[src/rtl/adc_serial_responder.sv]
// adc_serial_responder
//
// Responder end of a dual 12-bit serial ADC read interface. It stands in for
// the physical converter during loopback and simulation of the sensor
// readout path. The FPGA-side controller drives chip_select and ADC_clk. This
// block answers with two serial data streams. Each frame is LEAD_ZEROS zero
// bits followed by the DATA_WIDTH-bit result, sent MSB first. Both control
// inputs are asynchronous and are oversampled on fpga_clk.
//
// Ports:
//   fpga_clk     in   system clock, at least 8x the ADC_clk frequency
//   reset        in   synchronous, active-high
//   ADC_clk      in   serial clock from the controller (asynchronous)
//   chip_select  in   active-low frame enable from the controller (asynchronous)
//   pattern_en   in   1 = ramp pattern from the pixel index, 0 = sample inputs
//   sample1      in   channel 1 conversion value
//   sample2      in   channel 2 conversion value
//   serial_data1 out  channel 1 serial data
//   serial_data2 out  channel 2 serial data
//   frame_done   out  one-cycle pulse when a complete frame is closed
//   frame_abort  out  one-cycle pulse when chip_select rises mid-frame
//   frame_count  out  number of completed frames, wrapping at 16 bits

module adc_serial_responder #(
  parameter int DATA_WIDTH  = 12,
  parameter int LEAD_ZEROS  = 4,
  parameter int SYNC_STAGES = 2,
  parameter int PIXELS      = 128
) (
  input  logic                  fpga_clk,
  input  logic                  reset,
  input  logic                  ADC_clk,
  input  logic                  chip_select,
  input  logic                  pattern_en,
  input  logic [DATA_WIDTH-1:0] sample1,
  input  logic [DATA_WIDTH-1:0] sample2,
  output logic                  serial_data1,
  output logic                  serial_data2,
  output logic                  frame_done,
  output logic                  frame_abort,
  output logic [15:0]           frame_count
);

  localparam int FRAME_LEN = LEAD_ZEROS + DATA_WIDTH;
  localparam int CNT_W     = $clog2(FRAME_LEN);
  localparam int IDX_W     = (PIXELS > 1) ? $clog2(PIXELS) : 1;

  localparam logic [CNT_W-1:0] LAST_BIT  = CNT_W'(FRAME_LEN - 1);
  localparam logic [IDX_W-1:0] LAST_PIXEL = IDX_W'(PIXELS - 1);

  typedef enum logic [1:0] {
    IDLE,
    SHIFT,
    HOLD
  } state_t;

  // Synchronizer chains and edge-detect flops. They reset to the idle-high
  // level of both pins, so no spurious edge is seen when reset is released.
  logic [SYNC_STAGES-1:0] csSync_q;
  logic [SYNC_STAGES-1:0] clkSync_q;
  logic                   csPrev_q;
  logic                   clkPrev_q;

  logic csSynced;
  logic clkSynced;
  logic csFall;
  logic csRise;
  logic clkFall;

  // Frame state and datapath registers with their next-state values.
  state_t                 state_q,      state_d;
  logic [FRAME_LEN-1:0]   shift1_q,     shift1_d;
  logic [FRAME_LEN-1:0]   shift2_q,     shift2_d;
  logic [CNT_W-1:0]       bitCnt_q,     bitCnt_d;
  logic [IDX_W-1:0]       index_q,      index_d;
  logic [15:0]            frameCount_q, frameCount_d;
  logic                   done_q,       done_d;
  logic                   abort_q,      abort_d;

  logic [DATA_WIDTH-1:0]  src1;
  logic [DATA_WIDTH-1:0]  src2;

  // Bring both asynchronous control pins into the fpga_clk domain. Then keep
  // one more flop of history so each edge is seen as a single-cycle event.
  always_ff @(posedge fpga_clk) begin
    if (reset) begin
      csSync_q  <= '1;
      clkSync_q <= '1;
      csPrev_q  <= 1'b1;
      clkPrev_q <= 1'b1;
    end else begin
      csSync_q  <= SYNC_STAGES'({csSync_q, chip_select});
      clkSync_q <= SYNC_STAGES'({clkSync_q, ADC_clk});
      csPrev_q  <= csSync_q[SYNC_STAGES-1];
      clkPrev_q <= clkSync_q[SYNC_STAGES-1];
    end
  end

  assign csSynced  = csSync_q[SYNC_STAGES-1];
  assign clkSynced = clkSync_q[SYNC_STAGES-1];
  assign csFall    = csPrev_q & ~csSynced;
  assign csRise    = ~csPrev_q & csSynced;
  assign clkFall   = clkPrev_q & ~clkSynced;

  // Pick the values to be loaded at the start of a frame. In pattern mode
  // channel 1 carries the pixel index. Channel 2 carries its complement, so
  // the two channels ramp in opposite directions.
  always_comb begin
    src1 = sample1;
    src2 = sample2;
    if (pattern_en) begin
      src1 = DATA_WIDTH'(index_q);
      src2 = ~DATA_WIDTH'(index_q);
    end
  end

  // State register for the frame FSM and its datapath.
  always_ff @(posedge fpga_clk) begin
    if (reset) begin
      state_q      <= IDLE;
      shift1_q     <= '0;
      shift2_q     <= '0;
      bitCnt_q     <= '0;
      index_q      <= '0;
      frameCount_q <= '0;
      done_q       <= 1'b0;
      abort_q      <= 1'b0;
    end else begin
      state_q      <= state_d;
      shift1_q     <= shift1_d;
      shift2_q     <= shift2_d;
      bitCnt_q     <= bitCnt_d;
      index_q      <= index_d;
      frameCount_q <= frameCount_d;
      done_q       <= done_d;
      abort_q      <= abort_d;
    end
  end

  // Next-state logic. A chip_select edge is checked before an ADC_clk edge
  // in every state. When both arrive in the same cycle, the frame boundary
  // wins and the clock edge is dropped. Only falling ADC_clk edges move the
  // data, because the controller samples on the rising edges.
  always_comb begin
    state_d      = state_q;
    shift1_d     = shift1_q;
    shift2_d     = shift2_q;
    bitCnt_d     = bitCnt_q;
    index_d      = index_q;
    frameCount_d = frameCount_q;
    done_d       = 1'b0;
    abort_d      = 1'b0;

    unique case (state_q)
      IDLE: begin
        if (csFall) begin
          shift1_d = FRAME_LEN'(src1);
          shift2_d = FRAME_LEN'(src2);
          bitCnt_d = '0;
          state_d  = SHIFT;
        end
      end

      SHIFT: begin
        if (csRise) begin
          abort_d = 1'b1;
          state_d = IDLE;
        end else if (clkFall) begin
          if (bitCnt_q == LAST_BIT) begin
            state_d = HOLD;
          end else begin
            shift1_d = shift1_q << 1;
            shift2_d = shift2_q << 1;
            bitCnt_d = bitCnt_q + CNT_W'(1);
          end
        end
      end

      HOLD: begin
        if (csRise) begin
          done_d       = 1'b1;
          frameCount_d = frameCount_q + 16'd1;
          index_d      = (index_q == LAST_PIXEL) ? '0 : index_q + IDX_W'(1);
          state_d      = IDLE;
        end
      end

      default: begin
        state_d = IDLE;
      end
    endcase
  end

  // The data lines follow the shift-register MSB only while a frame is being
  // shifted. They are held low in IDLE and once all bits have gone out.
  assign serial_data1 = (state_q == SHIFT) && shift1_q[FRAME_LEN-1];
  assign serial_data2 = (state_q == SHIFT) && shift2_q[FRAME_LEN-1];
  assign frame_done   = done_q;
  assign frame_abort  = abort_q;
  assign frame_count  = frameCount_q;

endmodule
[config.mk]
export PLATFORM = ihp-sg13g2
export DESIGN_NAME = adc_serial_responder
export DESIGN_NICKNAME = d
export VERILOG_FILES = /design/src/rtl/adc_serial_responder.sv
export SDC_FILE = /design/constraint.sdc
export NUM_CORES = 1
export LEC_CHECK = 0
export ABC_AREA = 1
export CAP_MARGIN = 10
export CELL_PAD_IN_SITES_DETAIL_PLACEMENT = 1
export CELL_PAD_IN_SITES_GLOBAL_PLACEMENT = 2
export CORE_UTILIZATION = 36
export DETAILED_ROUTE_END_ITERATION = 6
export DONT_BUFFER_PORTS = 1
export PLACE_DENSITY_LB_ADDON = 0.1
export SETUP_SLACK_MARGIN = 0.3
export SYNTH_ARGS = -nofsm -noshare
export SYNTH_HDL_FRONTEND = slang
export SYNTH_SLANG_ARGS = --single-unit
export TNS_END_PERCENT = 50
[constraint.sdc]
create_clock -name fpga_clk -period 1.3 [get_ports fpga_clk]
set_input_delay 0.26 -clock fpga_clk [delete_from_list [all_inputs] [get_ports fpga_clk]]
set_output_delay 0.26 -clock fpga_clk [all_outputs]
set_load 0.01 [all_outputs]
Yosys cells after proc, flatten, opt, wreduce, memory -nomap -nowiden
Cells that the tools add are included.
{ "totals": {"reg_bits": 69, "inputBits": 29, "out_inout_bits": 20, "elab_cells": 69} }
{ "classes": {"n_addsub": 3, "eq_ne": 11, "mux": 25, "bitwise": 9, "n_reduce_logical": 9} }
{ "op_table": {"columns": ["operator", "count"], "rows": [
  ["two-way mux 16 bit", 8],
  ["one-hot mux 16 bit (2 select lines)", 2],
  ["two-way mux 12 bit", 2],
  ["adder 16 x 1 -> 16 bit (second input constant)", 1],
  ["two-way mux 4 bit", 4],
  ["NOT 7 -> 12 bit", 1],
  ["two-way mux 2 bit", 5],
  ["!= test 2 bit (second input constant)", 5],
  ["one-hot mux 4 bit (2 select lines)", 1],
  ["adder 7 x 1 -> 7 bit (second input constant)", 1],
  ["equality test 7 bit (second input constant)", 1],
  ["two-way mux 7 bit", 1],
  ["!= test 3 bit (second input constant)", 2],
  ["one-hot mux 2 bit (3 select lines)", 1],
  ["NOT 1 bit", 5],
  ["AND reduction 5 bit", 1],
  ["adder 4 x 1 -> 4 bit (second input constant)", 1],
  ["equality test 4 bit (second input constant)", 1],
  ["AND reduction 4 bit", 1],
  ["OR reduction 2 bit", 2],
  ["AND 1 bit", 3],
  ["equality test 2 x 1 -> 1 bit (second input constant)", 1],
  ["equality test 2 bit (second input constant)", 1],
  ["logical AND 1 bit", 2],
  ["4 further kinds", 4]
]} }

Depth between registers and ports, before layout
Gate-level depths: netlist of the first run.
{ "logic_depth": {"word_depth": 5, "depth_mapped": 12, "depth_no_buf": 12} }

Worst setup path before layout of the first run
No wires, ideal clock.
{ "synth_timing": {"path_type": "reg2reg", "start": "reg csPrev_q", "end": "reg frameCount_q[15] (netlist: frame_count[15])", "setup_ps": 120, "arrival_ps": 1267, "required_ps": 1180, "path_slack_ps": -86, "stages_incl_launch_ff": 11, "n_path_buf": 0, "period_less_slack_ps": 1386, "cell_sequence": "dfrbpq_1 > inv_4 > nand2_2 > nor2_2 > nand4_1 > nor3_2 > nand4_1 > nor3_2 > nand3_1 > nand2b_2 > nor2b_2"} }
{ "synth_via": {"elab_chain_cells": 3} }
{ "synth_lines": {"columns": ["item", "line_no", "rtl"], "rows": [
  ["start: declaration", "61", "logic csPrev_q;"],
  ["start signal: assignment", "94", "csPrev_q <= csSync_q[SYNC_STAGES-1];"],
  ["NOT 1 bit", "102", "assign csRise = ~csPrev_q & csSynced;"],
  ["AND 1 bit", "102", null],
  ["AND reduction 2 bit (no source line)", null, null],
  ["end signal: assignment", "134", "frameCount_q <= frameCount_d;"],
  ["end: declaration", "76", "logic [15:0] frameCount_q, frameCount_d;"]
]} }
Every way passes these cells.
A chain may end at the register's enable or synchronous reset.

Worst setup path after layout of the first run
Ends and elaborated chain as after synthesis.

==> results.txt, run 1 <==
----------------------------------------------------
[Pwr]
  Peak supply drop ... 0.009497 V
  Total Power Consumption ... 5143 uW
  Cell leakage power ... 0.4882 uW
  PwrDens ... 643.9 nW/um^2

[Floorplanning]
  Starting density of the core ... 37.39%
  Die height ... 163.8 um
  Tap cell instance count ... 0
  Core area ... 15,990 um^2
  Die W ... 163.8 um
  Boundary pin count ... 49
  Total number of placement rows ... 33
  Die area ... 26,850 um^2

[Global routing]
  Number of antenna violations at the first check in global routing ... 0
  All-layer global routing usage ... 6.551%
  Pin count of the biggest net entering global routing ... 31
  Global-route wire length before repair ... 19,800 um
  Total grt overflow ... 0
  Number of global-route vias before repair ... 3,156

[Synth]
  Sequential fraction of the synthesis area ... 56.56%
  Dominant synthesized flop cell ... sg13g2_dfrbpq_1
  Yosys warning count ... 1
  Synth Cell Area ... 5977 um^2
  Instance count of the mapped netlist ... 384
  Distinct cells, synth ... 23
  Synthesized area per cell ... 15.56 um^2
  Yosys reg bits ... 69

[STA]
  Unrepaired setup endpoints after global routing ... yes
  Total negative setup slack ... -0.2235 ns
  Worst Clk Skew ... 0.004150 ns
  Final setup slack of the worst path ... -0.06072 ns
  Final worst path period need ... 1.361 ns
  Slew @ Worst Pin ... 0.2590 ns
  Fin crit share ... 104.7%
  Remaining max-slew budget at the tightest pin ... 89.67%
  Count of final max-slew check failures ... 0
  Number of max-fanout violations in the final report ... 1
  Maximum frequency from static timing analysis ... 734.9 MHz
  Setup violations, final ... 17
  Final number of hold-violating endpoints ... 0

[CTS]
  CTS tree ... built
  Clk pin slew, worst setup/hold paths ... 0.03 ns
  Number of levels the H-tree was split into ... 4
  Worst-skew pair later-pin latency ... 0.34 ns
  Clk buf depth ... 2
  Cts bufs inserted ... 17
  Buffer cell driving the clock tree root ... sg13g2_buf_4
  Sink Count ... 69

[Critical path]
  Max FO, Critical Path ... 4
  Critical path launch point type ... flip-flop
  Type of the worst setup path ... flip-flop to flip-flop
  Arrival time reported for the critical path endpoint ... 1.58 ns
  Kind of capture point of the worst setup path ... flip-flop
  Required arrival time at the worst endpoint ... 1.52 ns

[Routing]
  Number of design-rule violations left by the first detailed-router iteration ... 98
  Total number of vias ... 2,875
  Metal4 wire length ... 49 um
  Average vias per placed instance ... 5.218
  Number of nets with antenna violations after routing ... 0
  Wire length per cell after detailed routing ... 22.36 um
  Length of routed Metal3 wiring ... 5244 um
  Total Routed Length ... 12,320 um
  Metal2 routed wirelength after detailed routing ... 7024 um
  Post-route DRC violation count ... 0
  First-pass iteration count of the detailed router ... 4

[Placement]
  Cell area after placement ... 6866 um^2
  Placed instance count ... 492
  IO Port Bufs ... 0
  DPL Wire Length ... 8721 um
  Routability-driven placement congestion ratio ... 0.4883

[Finish]
  Ant diodes ... 0
  Ratio of cells with drive above 1 in the final layout ... 18.69%
  Signed area change from the synthesized netlist to the final layout ... 33.64%
  Finished Cell Area ... 7987 um^2
  Most used cells in the layout excluding fill and tap cells ... sg13g2_tiehi (69), sg13g2_dfrbpq_1 (66), sg13g2_buf_1 (57)
  Total number of nets in the final design ... 567
  Leading cell type in the layout, fill and taps excluded ... sg13g2_tiehi
  Final Non-Filler Cells ... 551

[Status]
  Outcome ... finished, violations left
  Violated checks ... fanout limit, setup timing

[Flow run]
  Number of violations of the max-capacitance limit ... 0

[Worst hold path]
  Worst min path class ... primary input to flip-flop

----------------------------------------------------
-- metal layers --
layer,up-vias,GRT usage [%],part of all wire [%]
Metal1,1575,-,-
Metal4,0,0,0.40
Metal5,-,0,0
Metal2,1285,16.24,57
Metal3,15,10.55,43
-- through the flow --
stage,hold WS [ns],utilization [%],setup WS [ns]
after detailed placement,0.2607,42.95,-0.1750
after floorplan,0.2526,-,-0.08238
after global placement,0.2569,42.95,-0.1259
after global routing,0.01111,49.96,-0.1975
after CTS,0.006696,47.87,-0.09224
final,0.03160,49.96,-0.06072
-- cells in the mapped netlist (4+ instances only) --
master	n	area, um^2
sg13g2_nand2b_1	6	54.43
sg13g2_o21ai_1	37	335.7
sg13g2_a22oi_1	18	195.3
sg13g2_buf_1	16	116.1
sg13g2_nand2_1	36	261.3
sg13g2_nor2b_1	5	45.36
sg13g2_dfrbpq_1	69	3380
sg13g2_nand3_1	8	72.58
sg13g2_nand4_1	4	43.55
sg13g2_nor2_1	51	370.1
sg13g2_nor3_1	21	190.5
sg13g2_a21o_1	6	76.20
sg13g2_a21oi_1	39	353.8
sg13g2_inv_1	49	266.7
-- kinds of logic after synthesis --
logic type             after synthesis  synth area share (%)
buffers and inverters               71                 7.287
other                                1                0.1214
DFF                                 69                 56.56
AOI/OAI and AO/OA                  100                 16.08
and+or+nand+nor                    143                 19.95
-- flip-flops by register name, summed over array words and instances, names as in the netlist --
register,flops
bitCnt_q,4
clkPrev_q,1
clkSync_q,2
csPrev_q,1
csSync_q,2
frame_abort,1
frame_count,16
frame_done,1
index_q,7
shift1_q,16
shift2_q,16
state_q,2
-- final timing paths --
check | endpoint | startpoint | slack (ns) | cells past startpoint
hold reg to reg | csSync_q[1] | csSync_q[0] | 0.26 | 1
setup reg to reg | frame_count[15] | csPrev_q | -0.06 | 12
setup / recovery | frame_count[15] | csPrev_q | -0.06 | 12
hold / removal | csSync_q[0] | chip_select | 0.03 | 1
-- repair_timing --
item	in CTS	in global routing
pin swaps	11	18
setup buffers	13	6
endpoints found under the setup margin	56	60
hold endpoints to repair	30	1
hold buffers	2	1
resized for setup	34	34
-- layout make-up --
cell class              count  area, um^2
clock buffers              21       420.9
clock inverters            11       59.88
inverters                  52       330.2
multi-input cells         243        2295
fillers                  1128        8000
tie cells                  69       500.8
repair buffers             86       994.3
flip-flops and latches     69        3386
-- critical path, cell delays in order, from the launching register on --
cell             delay, ns
sg13g2_dfrbpq_2       0.19
sg13g2_inv_4          0.03
sg13g2_nand2_2        0.05
sg13g2_nor2_2         0.07
sg13g2_nand4_1        0.09
sg13g2_buf_2          0.10
sg13g2_nor3_2         0.09
sg13g2_nand4_1        0.10
sg13g2_buf_2          0.11
sg13g2_nor3_2         0.13
sg13g2_nand3_1        0.15
sg13g2_nand2b_2       0.05
sg13g2_nor2b_2        0.09
-- where the power goes --
part	internal [uW]	switching [uW]	total, uW
Clock	987	619	1610
Sequential	2980	31.2	3020
Combinational	242	279	521
Power figures use the tool's default switching activity.
==> inputs of run 2 (changes only) <==
--- a/config.mk
+++ b/config.mk
@@ -9,11 +9,14 @@
 export CAP_MARGIN = 10
 export CELL_PAD_IN_SITES_DETAIL_PLACEMENT = 1
 export CELL_PAD_IN_SITES_GLOBAL_PLACEMENT = 2
+export CORE_ASPECT_RATIO = 2
 export CORE_UTILIZATION = 36
 export DETAILED_ROUTE_END_ITERATION = 6
 export DONT_BUFFER_PORTS = 1
 export PLACE_DENSITY_LB_ADDON = 0.1
+export RECOVER_POWER = 25
 export SETUP_SLACK_MARGIN = 0.3
+export SKIP_CTS_REPAIR_TIMING = 1
 export SYNTH_ARGS = -nofsm -noshare
 export SYNTH_HDL_FRONTEND = slang
 export SYNTH_SLANG_ARGS = --single-unit
==> run 2 against run 1 <==
Compared with the run above:
- global-route usage about the same
- sequential power about the same
- cell count down 0.73%
- the flow still finishes with violations (fanout limit, setup timing)
- critical path type unchanged
- clock skew about the same
- register-to-register slack worse by 0.10 ns
==> results.txt, run 2 (same netlist as run 1, synthesis figures left out) <==
----------------------------------------------------
[Global routing]
  Number of global-route vias before repair ... 2,940 (-6.8%)
  All-layer global routing usage ... 6.534% (-0.017 points)
  Global-route wire length before repair ... 19,370 um (-2.2%)
  Pin count of the biggest net entering global routing ... 42 (+35%)
  Total grt overflow ... 0 (unchanged)
  Number of antenna violations at the first check in global routing ... 0 (unchanged)

[Pwr]
  Peak supply drop ... 0.008357 V (-12%)
  Switching power summed over all nets ... 1085 uW (+17%)
  Sequential fraction of design power ... 48.7% (-9.9 points)
  Part of the power in the clock network ... 43.2% (+12 points)
  Cell leakage power ... 0.4878 uW (about the same)
  PwrDens ... 741.0 nW/um^2 (+15%)
  Internal power summed over all cells ... 5121 uW (+22%)
  Combinational share of power ... 8.0% (-2.1 points)
  Net switching fraction of the power ... 17.48% (-0.60 points)

[Critical path]
  R2R setup slack ... -0.16 ns (-0.10 ns)
  Critical path launch point type ... flip-flop
  Origin of the critical flop-to-flop path ... csPrev_q
  Worst setup path end ... frame_count[15]
  Arrival time reported for the critical path endpoint ... 1.64 ns (+0.06 ns)
  FF-to-FF End ... frame_count[15]
  Kind of capture point of the worst setup path ... flip-flop
  Worst r2r path cells ... 11 (-1)
  Max FO, Critical Path ... 4 (unchanged)
  Type of the worst setup path ... flip-flop to flip-flop
  Worst setup path startpoint ... csPrev_q
  Required arrival time at the worst endpoint ... 1.48 ns (-0.04 ns)

[STA]
  Maximum frequency from static timing analysis ... 683.8 MHz (-7.0%)
  Number of max-fanout violations in the final report ... 1 (unchanged)
  Unrepaired setup endpoints after global routing ... yes
  Final worst path period need ... 1.462 ns (+0.1016 ns)
  Setup violations, final ... 40 (+23)
  Remaining max-slew budget at the tightest pin ... 90.64% (+0.97 points)
  Count of final max-slew check failures ... 0 (unchanged)
  Slew @ Worst Pin ... 0.2346 ns (-0.02431 ns)
  Fin crit share ... 112.5% (+7.8 points)
  Final setup slack of the worst path ... -0.1624 ns (-0.1016 ns)
  Final number of hold-violating endpoints ... 0 (unchanged)
  Worst Clk Skew ... 0.003866 ns (-0.0002841 ns)

[CTS]
  Sink Count ... 69 (unchanged)
  Clk buf depth ... 2 (unchanged)
  CTS tree ... built
  Cts bufs inserted ... 17 (unchanged)
  Buffer cell driving the clock tree root ... sg13g2_buf_8
  Clk pin slew, worst setup/hold paths ... 0.03 ns (about the same)
  Worst-skew pair later-pin latency ... 0.30 ns (-0.04 ns)
  Number of levels the H-tree was split into ... 4 (unchanged)

[Floorplanning]
  Starting density of the core ... 37.08% (-0.30 points)
  Die height ... 217.2 um (+33%)
  Total number of placement rows ... 47 (+42%)
  Die W ... 126.1 um (-23%)
  Core area ... 16,120 um^2 (+0.82%)
  Die area ... 27,390 um^2 (+2.0%)
  Boundary pin count ... 49 (unchanged)
  Tap cell instance count ... 0 (unchanged)

[Placement]
  Routability-driven placement congestion ratio ... 0.4841 (-0.86%)
  IO Port Bufs ... 0 (unchanged)
  Placed instance count ... 493 (+0.20%)
  DPL Wire Length ... 9467 um (+8.6%)
  Setup WS pre-CTS ... -0.1273 ns (+0.04770 ns)

[Finish]
  Ant diodes ... 0 (unchanged)
  Final Non-Filler Cells ... 547 (-0.73%)
  Total number of nets in the final design ... 563 (-0.71%)
  Most used cells in the layout excluding fill and tap cells ... sg13g2_tiehi (69), sg13g2_dfrbpq_1 (65), sg13g2_buf_1 (55)
  Leading cell type in the layout, fill and taps excluded ... sg13g2_tiehi
  Signed area change from the synthesized netlist to the final layout ... 40.13%
  Ratio of cells with drive above 1 in the final layout ... 19.56% (+0.87 points)

[Routing]
  Number of design-rule violations left by the first detailed-router iteration ... 108 (+10%)
  Wire length per cell after detailed routing ... 23.41 um (+4.7%)
  Number of nets with antenna violations after routing ... 0 (unchanged)
  Total number of vias ... 2,811 (-2.2%)
  Total Routed Length ... 12,810 um (+4.0%)
  Average vias per placed instance ... 5.139 (-1.5%)
  First-pass iteration count of the detailed router ... 6 (+2)
  Post-route DRC violation count ... 0 (unchanged)

[Status]
  Violated checks ... fanout limit, setup timing
  Outcome ... finished, violations left

[Worst hold path]
  Worst min path class ... primary input to flip-flop

[Flow run]
  Number of violations of the max-capacitance limit ... 0 (unchanged)

----------------------------------------------------
-- run 2: worst max-delay path, cell delays in order (launching register included) --
cell and delay [ns]:
sg13g2_dfrbpq_2 0.19, sg13g2_inv_4 0.03, sg13g2_nand2_2 0.06, sg13g2_nor2_2 0.09
sg13g2_nand4_1 0.16, sg13g2_nor3_2 0.11, sg13g2_nand4_1 0.11, sg13g2_buf_2 0.11
sg13g2_nor3_2 0.16, sg13g2_nand3_1 0.17, sg13g2_nand2b_2 0.05, sg13g2_nor2b_2 0.09
-- run 2: worst min path at each step --
stage / startpoint / endpoint / slack, ns / cells after the start
3_3_place_gp: clkSync_q[0] / clkSync_q[1] / 0.26 / 1
2_1_floorplan: clkSync_q[0] / clkSync_q[1] / 0.25 / 1
4_1_cts: reset / frame_count[13] / 0.02 / 1
6_report: reset / frame_count[13] / 0.02 / 1
3_5_place_dp: clkSync_q[0] / clkSync_q[1] / 0.26 / 1
5_1_grt: reset / frame_count[13] / 0.005 / 1
-- run 2: per-stage QoR --
stage / hold slack, ns / total power, uW / util (%) / area [um^2] / TNS, ns
after floorplan: 0.2526 / 3288 / - / 6537 / -0.1792
after global placement: 0.2595 / 3386 / 42.58 / 6862 / -0.3711
after detailed placement: 0.2622 / 3396 / 42.58 / 6862 / -0.7034
after CTS: 0.01611 / 6098 / 47.78 / 7700 / -1.262
after global routing: 0.004875 / 6411 / 51.96 / 8375 / -5.758
final: 0.02002 / 6206 / 51.96 / 8375 / -2.040
-- run 2: power groups by stage --
stage | logic (uW) | registers, uW | clock network, uW
floorplan | 249 | 3040 | 0
CTS | 351 | 3020 | 2720
global placement | 340 | 3050 | 0
finish | 497 | 3030 | 2680
detailed placement | 348 | 3050 | 0
global route | 546 | 3030 | 2830
-- run 2: area by class of cell --
type                       instances  area, um^2
clock buffer                      21       778.4
clock inverter                    11       59.88
fill                            1108        7742
inverter                          52       323.0
multi-input combinational        243        2283
sequential                        69        3387
tie                               69       500.8
timing repair buffer              82        1043
-- run 2: per-layer routing --
| layer | global-route usage, % | wire, um | part of all wire [%] |
|---|---|---|---|
| Metal5 | 0 | 0 | 0 |
| Metal4 | 0 | 56 | 0.44 |
| Metal2 | 18.50 | 8247 | 64 |
| Metal3 | 8.702 | 4504 | 35 |
==> inputs of run 3 (changes only) <==
--- a/config.mk
+++ b/config.mk
@@ -10,10 +10,10 @@
 export CELL_PAD_IN_SITES_DETAIL_PLACEMENT = 1
 export CELL_PAD_IN_SITES_GLOBAL_PLACEMENT = 2
 export CORE_ASPECT_RATIO = 2
-export CORE_UTILIZATION = 36
+export CORE_UTILIZATION = 43
 export DETAILED_ROUTE_END_ITERATION = 6
 export DONT_BUFFER_PORTS = 1
-export PLACE_DENSITY_LB_ADDON = 0.1
+export PLACE_DENSITY = 0.95
 export RECOVER_POWER = 25
 export SETUP_SLACK_MARGIN = 0.3
 export SKIP_CTS_REPAIR_TIMING = 1
==> constraint.sdc (replaced) <==
create_clock -name fpga_clk -period 1.9 [get_ports fpga_clk]
set_input_delay 0.38 -clock fpga_clk [delete_from_list [all_inputs] [get_ports fpga_clk]]
set_output_delay 0.38 -clock fpga_clk [all_outputs]
set_load 0.01 [all_outputs]
==> run 3 against run 2 <==
Compared with the run above:
- the flow finishes with violations (fanout limit)
- combinational power down 57%
- utilization grew 3.2 points
- hold slack better by 0.13 ns
- flip-flop and latch count unchanged
- sequential power shrank 32%
- clock power fell by 33%
- critical path type unchanged
==> results.txt, run 3 (same netlist as run 1, synthesis figures left out) <==
----------------------------------------------------
[Critical path]
  Critical path, cell by cell ... inv_4 > nand2_2 > nor2_1 > nand4_1 > nor3_2 > nand4_1 > nor3_2 > nand3_1 > nand2b_2 > nor2b_2
  Total buffers and inverters traversed by the critical path ... 1 (-1)
  Max FO, Critical Path ... 5 (+1)
  Critical path launch point type ... flip-flop
  Required arrival time at the worst endpoint ... 2.07 ns (+0.59 ns)
  Kind of capture point of the worst setup path ... flip-flop
  Arrival time reported for the critical path endpoint ... 1.84 ns (+0.20 ns)
  Largest delay contributor family on the critical path ... simple AND/OR/NAND/NOR gates
  Stage delay of the slowest cell on the critical path ... 0.22 ns (+0.03 ns)
  Type of the worst setup path ... flip-flop to flip-flop
  Slowest cell on the critical path ... sg13g2_nand4_1

[STA]
  Worst Clk Skew ... 0.009002 ns (+0.005136 ns)
  Final worst path period need ... 1.670 ns (+0.2075 ns)
  Final number of hold-violating endpoints ... 0 (unchanged)
  Unrepaired setup endpoints after global routing ... yes
  Number of max-fanout violations in the final report ... 1 (unchanged)
  Final setup slack of the worst path ... 0.2301 ns (+0.3925 ns)
  Fin crit share ... 87.89% (-25 points)
  Slew @ Worst Pin ... 0.1980 ns (-0.03661 ns)
  Remaining max-slew budget at the tightest pin ... 92.10% (+1.5 points)
  Count of final max-slew check failures ... 0 (unchanged)
  Maximum frequency from static timing analysis ... 598.8 MHz (-12%)
  Total negative setup slack ... 0 ns (+2.040 ns)
  Setup violations, final ... 0 (-100%)

[Pwr]
  Peak supply drop ... 0.004801 V (-43%)
  Total Power Consumption ... 4073 uW (-34%)
  PwrDens ... 547.0 nW/um^2 (-26%)
  Cell leakage power ... 0.3672 uW (-25%)

[Routing]
  Number of design-rule violations left by the first detailed-router iteration ... 120 (+11%)
  Average vias per placed instance ... 5.306 (+3.3%)
  First-pass iteration count of the detailed router ... 4 (-2)
  Total number of vias ... 2,653 (-5.6%)
  Length of routed Metal3 wiring ... 3991 um (-11%)
  Total Routed Length ... 11,690 um (-8.7%)
  Post-route DRC violation count ... 0 (unchanged)
  Metal4 wire length ... 186 um (+230%)
  Wire length per cell after detailed routing ... 23.38 um (-0.13%)
  Number of nets with antenna violations after routing ... 0 (unchanged)
  Metal2 routed wirelength after detailed routing ... 7513 um (-8.9%)

[Floorplanning]
  Core area ... 13,500 um^2 (-16%)
  Total number of placement rows ... 43 (-8.5%)
  Tap cell instance count ... 0 (unchanged)
  Starting density of the core ... 44.28% (+7.2 points)
  Boundary pin count ... 49 (unchanged)
  Die W ... 118.4 um (-6.1%)
  Die area ... 23,880 um^2 (-13%)
  Die height ... 201.7 um (-7.1%)

[Flow run]
  Number of violations of the max-capacitance limit ... 0 (unchanged)

[CTS]
  Number of levels the H-tree was split into ... 4 (unchanged)
  Worst-skew pair later-pin latency ... 0.30 ns (about the same)
  Cts bufs inserted ... 17 (unchanged)
  Clk buf depth ... 2 (unchanged)
  Clk pin slew, worst setup/hold paths ... 0.03 ns (about the same)
  Buffer cell driving the clock tree root ... sg13g2_buf_8
  Sink Count ... 69 (unchanged)
  CTS tree ... built

[Status]
  Violated checks ... fanout limit
  Outcome ... finished, violations left

[Finish]
  Total number of nets in the final design ... 520 (-7.6%)
  Ant diodes ... 0 (unchanged)
  Leading cell type in the layout, fill and taps excluded ... sg13g2_tiehi
  Filler Cells Inserted ... 928 (-16%)
  Most used cells in the layout excluding fill and tap cells ... sg13g2_tiehi (69), sg13g2_dfrbpq_1 (65), sg13g2_inv_1 (58)
  Ratio of cells with drive above 1 in the final layout ... 8.800% (-11 points)
  Final Non-Filler Cells ... 500 (-8.6%)
  Signed area change from the synthesized netlist to the final layout ... 24.59%
  Finished Cell Area ... 7446 um^2 (-11%)

[Placement]
  Placed instance count ... 455 (-7.7%)
  Routability-driven placement congestion ratio ... 0.4901 (+1.2%)
  DPL Wire Length ... 8948 um (-5.5%)
  IO Port Bufs ... 0 (unchanged)
  Setup WS pre-CTS ... 0.1912 ns (+0.3185 ns)
  Cell area after placement ... 6488 um^2 (-5.4%)

[Global routing]
  Total grt overflow ... 0 (unchanged)
  All-layer global routing usage ... 6.885% (+0.35 points)
  Pin count of the biggest net entering global routing ... 42 (unchanged)
  Number of global-route vias before repair ... 2,686 (-8.6%)
  Global-route wire length before repair ... 17,860 um (-7.8%)
  Number of antenna violations at the first check in global routing ... 0 (unchanged)

[Worst hold path]
  Worst min path class ... primary input to flip-flop

----------------------------------------------------
[run 3: worst paths after layout]
| kind | cells past startpoint | endpoint | startpoint | slack [ns] |
|---|---|---|---|---|
| hold reg to reg | 1 | csSync_q[1] | csSync_q[0] | 0.27 |
| setup / recovery | 10 | frame_count[15] | csPrev_q | 0.23 |
| setup reg to reg | 10 | frame_count[15] | csPrev_q | 0.23 |
| hold / removal | 1 | shift1_q[4] | reset | 0.15 |
[run 3: area by class of cell]
type,count,area [um^2],share of cell area (%)
multi-input cells,243,2165,29.07
clock inverters,11,59.88,0.8041
clock buffers,17,749.3,10.06
flip-flops and latches,69,3387,45.49
inverters,52,295.7,3.972
repair buffers,39,288.5,3.874
tie cells,69,500.8,6.725
[run 3: worst register-to-register path, stage delays in order (launching register included)]
cell	delay, ns
sg13g2_dfrbpq_2	0.19
sg13g2_inv_4	0.03
sg13g2_nand2_2	0.07
sg13g2_nor2_1	0.13
sg13g2_nand4_1	0.20
sg13g2_nor3_2	0.17
sg13g2_nand4_1	0.22
sg13g2_nor3_2	0.22
sg13g2_nand3_1	0.17
sg13g2_nand2b_2	0.05
sg13g2_nor2b_2	0.09
[run 3: power breakdown]
group	internal (uW)	total (uW)	switching, uW
clock	1280	1790	511
sequential	2050	2070	24.6
combinational	67.6	215	147
total	3390	4070	682
[run 3: metrics by stage]
stage	util, %	hold WS, ns
floorplan	-	0.2526
global placement	48.07	0.2591
detailed placement	48.07	0.2696
CTS	54.07	0.1504
global route	55.17	0.1357
finish	55.17	0.1507
[run 3: routing by layer]
layer | track usage, % | up-vias | share of wire [%]
Metal1 | - | 1477 | -
Metal5 | 0 | - | 0
Metal2 | 20.13 | 1150 | 64
Metal4 | 0.05750 | 0 | 1.6
Metal3 | 8.638 | 26 | 34
